===== config.mk =====
export PLATFORM = asap7
export DESIGN_NAME = multdiv_ctrl
export DESIGN_NICKNAME = d
export VERILOG_FILES = /design/src/rtl/multdiv_ctrl.sv
export SDC_FILE = /design/constraint.sdc
export NUM_CORES = 1
export LEC_CHECK = 0
export BUFFER_PORTS_ARGS = -buffer_cell BUFx2_ASAP7_75t_R
export CAP_MARGIN = 20
export CORE_MARGIN = 2
export CORE_UTILIZATION = 30
export CORNER = TC
export CTS_CLUSTER_DIAMETER = 5
export CTS_CLUSTER_SIZE = 10
export DETAILED_ROUTE_END_ITERATION = 8
export GPL_TIMING_DRIVEN = 0
export HOLD_SLACK_MARGIN = 10.0
export PLACE_DENSITY_LB_ADDON = 0.08
export SLEW_MARGIN = 5
export SYNTH_ARGS = -nofsm -noshare
export SYNTH_HDL_FRONTEND = slang
export SYNTH_SLANG_ARGS = --single-unit
export TNS_END_PERCENT = 1

===== constraint.sdc =====
# times in ps, capacitances in fF
create_clock -name clock -period 280 [get_ports clock]
set_clock_uncertainty 10 [all_clocks]
set_input_delay 14 -clock clock [delete_from_list [all_inputs] [get_ports clock]]
set_output_delay 14 -clock clock [all_outputs]
set_load 3 [all_outputs]

===== src/rtl/multdiv_ctrl.sv =====
// ---------------------------------------------------------------------------
// multdiv_ctrl
//
// Sequences one multiply or divide operation through an external multdiv unit
// and offers the result for writeback.
//
//   IDLE  : accepts an operation (issue_ready=1) and captures opA/opB/is_div/rd
//   START : one-cycle md_ctrl_MULT or md_ctrl_DIV pulse to the unit
//   WAIT  : counts cycles. md_resultRDY is accepted once the counter reaches
//           MIN_LATENCY. At TIMEOUT_CYCLES without a result, an exception
//           writeback is forced.
//   DONE  : wb_valid=1 until wb_ack. An operation with rd=0 has no
//           destination, so it skips DONE and returns straight to IDLE.
//
// Ports
//   clock, resetn                   clock, synchronous active-low reset
//   issue_valid/is_div/opA/opB/rd   operation request
//   issue_ready                     controller accepts a request this cycle
//   md_operandA/B, md_ctrl_MULT/DIV operands and start pulses to the unit
//   md_result/exception/resultRDY   unit response
//   wb_valid/rd/data/exception      writeback offer
//   wb_ack                          writeback consumer takes the offer
//   hazard_rs1/rs2, hazard_stall    decode source tags against the pending rd
//   busy                            controller not in IDLE
// ---------------------------------------------------------------------------
module multdiv_ctrl #(
  parameter int unsigned TIMEOUT_CYCLES = 64,
  parameter int unsigned MIN_LATENCY    = 2
) (
  input  logic        clock,
  input  logic        resetn,
  input  logic        issue_valid,
  input  logic        issue_is_div,
  input  logic [31:0] issue_opA,
  input  logic [31:0] issue_opB,
  input  logic [4:0]  issue_rd,
  output logic        issue_ready,
  output logic [31:0] md_operandA,
  output logic [31:0] md_operandB,
  output logic        md_ctrl_MULT,
  output logic        md_ctrl_DIV,
  input  logic [31:0] md_result,
  input  logic        md_exception,
  input  logic        md_resultRDY,
  output logic        wb_valid,
  output logic [4:0]  wb_rd,
  output logic [31:0] wb_data,
  output logic        wb_exception,
  input  logic        wb_ack,
  input  logic [4:0]  hazard_rs1,
  input  logic [4:0]  hazard_rs2,
  output logic        hazard_stall,
  output logic        busy
);

  typedef enum logic [1:0] {
    S_IDLE  = 2'd0,
    S_START = 2'd1,
    S_WAIT  = 2'd2,
    S_DONE  = 2'd3
  } state_t;

  localparam logic [7:0] MIN_LAT = 8'(MIN_LATENCY);
  localparam logic [7:0] TMO     = 8'(TIMEOUT_CYCLES);

  state_t      state;
  logic [31:0] op_a;
  logic [31:0] op_b;
  logic        is_div;
  logic [4:0]  rd;
  logic [7:0]  cnt;
  logic [31:0] res_data;
  logic        res_exc;

  logic accept;
  logic timeout;
  logic has_rd;

  // Ready is only trusted once the unit's minimum latency has elapsed, so a
  // ready left high from a previous operation cannot be taken as this result.
  assign accept  = (state == S_WAIT) && md_resultRDY && (cnt >= MIN_LAT);
  assign timeout = (state == S_WAIT) && (cnt == TMO);
  assign has_rd  = (rd != 5'd0);

  // NOTE: every state register is assigned with <= so that all of them update
  // from the same pre-edge values. Blocking assignments here would let later
  // lines observe values written earlier in the same edge.
  always_ff @(posedge clock) begin
    if (!resetn) begin
      // NOTE: the reset clears every register here. No register is left to
      // power-up garbage, because a result arriving after a mid-operation
      // reset must find nothing pending.
      state    <= S_IDLE;
      op_a     <= '0;
      op_b     <= '0;
      is_div   <= 1'b0;
      rd       <= '0;
      cnt      <= '0;
      res_data <= '0;
      res_exc  <= 1'b0;
    end else begin
      case (state)
        S_IDLE: begin
          if (issue_valid) begin
            op_a   <= issue_opA;
            op_b   <= issue_opB;
            is_div <= issue_is_div;
            rd     <= issue_rd;
            cnt    <= '0;
            state  <= S_START;
          end
        end
        S_START: begin
          cnt   <= '0;
          state <= S_WAIT;
        end
        S_WAIT: begin
          // A result accepted in the same cycle as the timeout takes priority.
          if (accept) begin
            res_data <= md_result;
            res_exc  <= md_exception;
            state    <= has_rd ? S_DONE : S_IDLE;
          end else if (timeout) begin
            res_data <= '0;
            res_exc  <= 1'b1;
            state    <= has_rd ? S_DONE : S_IDLE;
          end else if (cnt != 8'hFF) begin
            cnt <= cnt + 8'd1;
          end
        end
        S_DONE: begin
          if (wb_ack) state <= S_IDLE;
        end
      endcase
    end
  end

  // Outputs are decoded from registered state. They are additionally forced to
  // their idle values while resetn is low, so they are correct during reset
  // even before the first reset edge has been taken.
  assign issue_ready  = !resetn || (state == S_IDLE);
  assign busy         = resetn && (state != S_IDLE);
  assign md_ctrl_MULT = resetn && (state == S_START) && !is_div;
  assign md_ctrl_DIV  = resetn && (state == S_START) &&  is_div;
  assign md_operandA  = resetn ? op_a : '0;
  assign md_operandB  = resetn ? op_b : '0;
  assign wb_valid     = resetn && (state == S_DONE);
  assign wb_rd        = rd;
  assign wb_data      = res_data;
  assign wb_exception = res_exc;
  assign hazard_stall = busy && has_rd &&
                        ((hazard_rs1 == rd) || (hazard_rs2 == rd));

endmodule

Yosys cells after proc, flatten, opt, wreduce, memory -nomap -nowiden
Index checks and enable logic that the tools add are counted.
{"block": "word_totals", "ff_bits": 113, "input_bits": 118, "out_inout_bits": 108}
{"block": "op_classes", "n_addsub": 1, "magnitude_cmp": 1, "eq_ne": 13, "n_mux": 17, "reduce_logical": 23}
{"op": "$mux W32", "count": 4}
{"op": "$mux W8", "count": 4}
{"op": "$pmux W8 S3", "count": 1}
{"op": "$eq A5 B5 Y1", "count": 2}
{"op": "$logic_and A1 B1 Y1", "count": 10}
{"op": "$mux W2", "count": 5}
{"op": "$add A8 B1 Y8 const B", "count": 1}
{"op": "$eq A8 B7 Y1 const B", "count": 1}
{"op": "$ge A8 B2 Y1 const B", "count": 1}
{"op": "$ne A2 B2 Y1 const B", "count": 4}
{"op": "$ne A8 B8 Y1 const B", "count": 1}
{"op": "$pmux W2 S4", "count": 1}
{"op": "$reduce_and A5 Y1", "count": 1}
{"op": "$reduce_bool A5 Y1", "count": 1}
{"op": "$eq A2 B2 Y1 const B", "count": 2}
{"op": "$reduce_and A2 Y1", "count": 2}
{"op": "$reduce_bool A2 Y1", "count": 2}
{"op": "$ne A3 B3 Y1 const B", "count": 1}
{"op": "$reduce_and A3 Y1", "count": 1}
{"op": "$reduce_bool A3 Y1", "count": 1}
{"op": "$eq A2 B1 Y1 const B", "count": 1}
{"op": "$logic_not A1 Y1", "count": 2}
{"op": "$logic_not A2 Y1", "count": 1}
{"op": "$logic_or A1 B1 Y1", "count": 2}
{"op": "other kinds (2)", "count": 3}

Depth between registers and ports, before layout
{"block": "depth", "word_depth": 5, "mapped_depth": 7, "mapped_depth_nobuf": 5}

Worst setup path before layout
No wires, ideal clock.
{"block": "synth_path", "path_kind": "reg-to-reg", "from": "reg state[1]", "to": "reg res_data[23], in the netlist wb_data[23]", "setup_ps": 17.2, "arrival_ps": 243.3, "t_required_ps": 252.8, "setup_slack_ps": 9.5, "stages_incl_launch_ff": 7, "path_buffers": 1, "synth_period_minus_slack_ps": 270.5, "cell_sequence": "DFFHQNx1 > INVx2 > AND2x2 > AND3x1 > BUFx2 > AO22x1 > AND2x2"}
{"block": "synth_via", "elab_chain_len": 5, "elab_cells_between_ends": 7, "cone_classes": "eq/ne (1); mux (1); reduce/logical (5)"}
{"item": "start, declared", "line_no": "66", "text": "state_t state;"}
{"item": "start signal, assigned", "line_no": "122", "text": "state <= has_rd ? S_DONE : S_IDLE;"}
{"item": "start signal, assigned", "line_no": "126", "text": "state <= has_rd ? S_DONE : S_IDLE;"}
{"item": "$eq A2 B2 Y1 *", "line_no": "81, 82, 102"}
{"item": "$logic_and A1 B1 Y1 (2 in a row)", "line_no": "81", "text": "assign accept = (state == S_WAIT) && md_resultRDY && (cnt >= MIN_LAT);"}
{"item": "$reduce_bool A2 Y1 (no source line)"}
{"item": "$reduce_and A2 Y1 (no source line)"}
{"item": "end signal, assigned", "line_no": "120", "text": "res_data <= md_result;"}
{"item": "end, declared", "line_no": "72", "text": "logic [31:0] res_data;"}
Every way passes the cells marked *; elsewhere a longest branch is shown, timed or not.
A chain may end at the register's enable or synchronous reset.

Worst setup path after layout
{"block": "layout_path", "from": "reg rd[4], in the netlist wb_rd[4]", "to": "out hazard_stall"}
{"block": "layout_via", "elab_chain_len": 3, "elab_cells_between_ends": 6, "cone_classes": "eq/ne (2); reduce/logical (4)"}
{"item": "start, declared", "line_no": "70", "text": "logic [4:0] rd;"}
{"item": "start signal, assigned", "line_no": "108", "text": "rd <= issue_rd;"}
{"item": "$eq A5 B5 Y1 / $reduce_bool A5 Y1 (equally long branches)", "line_no": "152, 83"}
{"item": "$logic_or A1 B1 Y1 / $logic_and A1 B1 Y1 (equally long branches)", "line_no": "152, 151"}
{"item": "$logic_and A1 B1 Y1 *", "line_no": "151", "text": "assign hazard_stall = busy && has_rd &&"}
{"item": "end, declared", "line_no": "52", "text": "output logic hazard_stall,"}
Marked as above.

==> run summary <==
run status: complete, but fails checks
failing checks: hold timing, setup timing
nets@finish: 1321
vias in the first global route: 6780
hold slack final: -4.23 ps
Skew-Pair Late Insertion Delay: 82 ps
final slew viol count: 0
multi-input gate area in the final layout: 35.1 um2
DIE AREA: 387 um2
Root Driver: BUFx4
share of layout cells above drive strength 1: 69.9%
Overflow after GRT: 0
Setup Viol. Count Final: 6
CP max-delay cell: DFFHQNx1
Pwr Total: 0.00159 W
Synth Net Count: 662
pin count of the biggest net entering global routing: 17
I/O pin count: 226
CTS tree: done
starting density of the core: 30.7%
Max stage delay on crit path: 68 ps
Mapped Area: 73.6 um2
fmax: 3290 MHz
Hold Path Stages: 5
fillcell total: 1236
reg2reg path depth: 5
Seq/Total Area, Yosys: 44.7%
critical path type: reg2out
drt wl/cell: 1.90 um
IO Port Bufs: 225
Yosys reg bits: 113
GRT M2 Usage: 14.2%
count of cell types in the netlist: 35
row count: 57
LEAKAGE: 122 nW
P&R area growth vs syn: 76.8%
WP data required: 256 ps
DR iter-0 viols: 116
dpl hpwl: 1710 um
flip-flop and latch area: 33.0 um2
number of max-cap violations: 0
grt peak-use layer: M2
worst-path maximum fanout: 4
fin util: 54.2%
critical path, cell by cell: XOR2x2 > AND5x1 > OA211x2 > BUFx6f
Peak VDD IR: 5.02 mV
RSZ-0062 raised after global routing: yes
first-pass GRT wire length: 3550 um
core region area: 240 um2
drt first pass iters: 4
ys flop type: DFFHQNx1
CTS sink count: 113
post-DR vias/cell: 5.81
slew margin rel.: 76.3%
CP Launch Type: register
Antenna Nets Post-Route: 0
Post-Synthesis Cells: 544
power density cells: 12200 nW/um2
post-layout min period: 304 ps
Hold Path Class: in2reg
async set-reset flop share out of synthesis: 0%
final instance area: 130 um2
Period Utilization, post-route: 109%
Place WS: -22.5 ps
R2R setup slack: -7 ps
GRT Util Overall: 7.13%
# H-tree levels: 4
Die H: 19.7 um
Worst Path Arrival: 280 ps
Longest Clk Path Bufs: 2
setup ws final: -24.4 ps
M4 Use GR: 3.63%
Yosys warning count: 1
DR DRC count: 0
syn_area_per_cell: 0.135 um2
clock-pin slew on the worst setup and hold paths: 14 ps
routed wire length: 2530 um
Ant. Diodes: 0
Worst-Margin Slew: 75.7 ps
CP endpoint kind: output pin
Inserted Clock Buffers: 17
via count: 7721
chip width: 19.7 um
Routability Congestion: 0.547
Global Route M3 Usage: 14.0%
DP Area: 93.4 um2
Hold Fails Final Rpt: 7
==> stage by stage <==
step | setup TNS (ps) | cells
2_1_floorplan | 0 | 544
3_3_place_gp | -1083 | 883
3_5_place_dp | -1058 | 883
4_1_cts | -129 | 1107
5_1_grt | -324 | 1330
6_report | -41.4 | 1330
==> registers in the layout, summed over array words and instances (netlist names) <==
name,flops
is_div,1
wb_exception,1
wb_data,32
state,2
op_b,32
cnt,8
op_a,32
wb_rd,5
==> cell type report <==
| cell class | count | share of cell area, % |
|---|---|---|
| plain buffers | 42 | 2.76 |
| clock buffers | 28 | 4.41 |
| clock inverters | 4 | 0.224 |
| inverters | 51 | 1.76 |
| multi-input cells | 338 | 27.0 |
| flip-flops and latches | 113 | 25.3 |
| well taps | 114 | 2.55 |
| repair buffers | 640 | 36.0 |
==> layer usage <==
layer  part of all wire, %  wire length [um]
M2                      36               904
M3                      47              1190
M4                      10               255
M5                     7.1               179
M6                       0                 0
M7                       0                 0
==> kinds of logic (layout without fill, tap and decap cells) <==
group | Yosys count | after routing | synth area share (%)
DFF | 113 | 113 | 44.7
and+or+nand+nor | 197 | 197 | 23.9
xor gates and xnor gates | 10 | 10 | 2.18
AOI/OAI and AO/OA | 131 | 131 | 21.4
buffers and inverters | 93 | 765 | 7.76
==> what timing repair did <==
item / CTS / global route
cloned: 0 / 0
endpoints found under the hold margin: 113 / 111
resized for setup: 10 / 6
hold buffers: 185 / 222
setup buffers: 7 / 1
setup endpoints to repair: 110 / 110
pin swaps: 7 / 8
==> report_power, final <==
group	internal (W)	leakage (nW)	switching (W)
registers	0.000539	25.4	0.0000364
logic	0.000215	88.0	0.000162
clock network	0.000429	8.88	0.000210
==> synthesized netlist by cell type, types with 6 or more instances <==
| cell type | count | area share, % |
|---|---|---|
| AND2x2 | 35 | 4.2 |
| BUFx2 | 34 | 3.4 |
| XOR2x2 | 10 | 2.2 |
| OA211x2 | 72 | 11 |
| NAND2x1 | 71 | 8.4 |
| NOR2x1 | 64 | 7.6 |
| OA21x2 | 6 | 0.83 |
| DFFHQNx1 | 113 | 45 |
| INVx1 | 50 | 3.0 |
| AND3x1 | 7 | 0.83 |
| AO21x1 | 7 | 0.83 |
| AO22x1 | 32 | 5.7 |
==> placed cells by master, fill, tap and decap left out, types with 7 or more instances in the layout <==
cell and n:
BUFx6f 7, OA211x2 72, INVx1 49, AND2x2 34, BUFx10 19, BUFx3 12, AO21x1 7, BUFx2 665
AO22x1 32, NOR2x1 64, NAND2x1 71, DFFHQNx1 111, XOR2x2 10
==> final timing paths <==
kind	endpoint	start
worst max-delay path	hazard_stall	wb_rd[4]$_SDFFE_PN0P_
worst min-delay path	wb_data[14]$_SDFFE_PN0P_	md_result[14]
worst max register to register	cnt[6]$_SDFFE_PN0P_	cnt[0]$_SDFFE_PN0P_
worst min register to register	cnt[7]$_SDFFE_PN0P_	cnt[7]$_SDFFE_PN0P_
==> critical path: cells and delay by family (launching register included) <==
family                    cells  cell delay (ps)
DFF                           1               68
buffers and inverters         1               18
and+or+nand+nor               1               42
AOI/OAI and AO/OA             1               29
xor gates and xnor gates      1               42
Note: power is estimated with default switching activity, not from simulation.
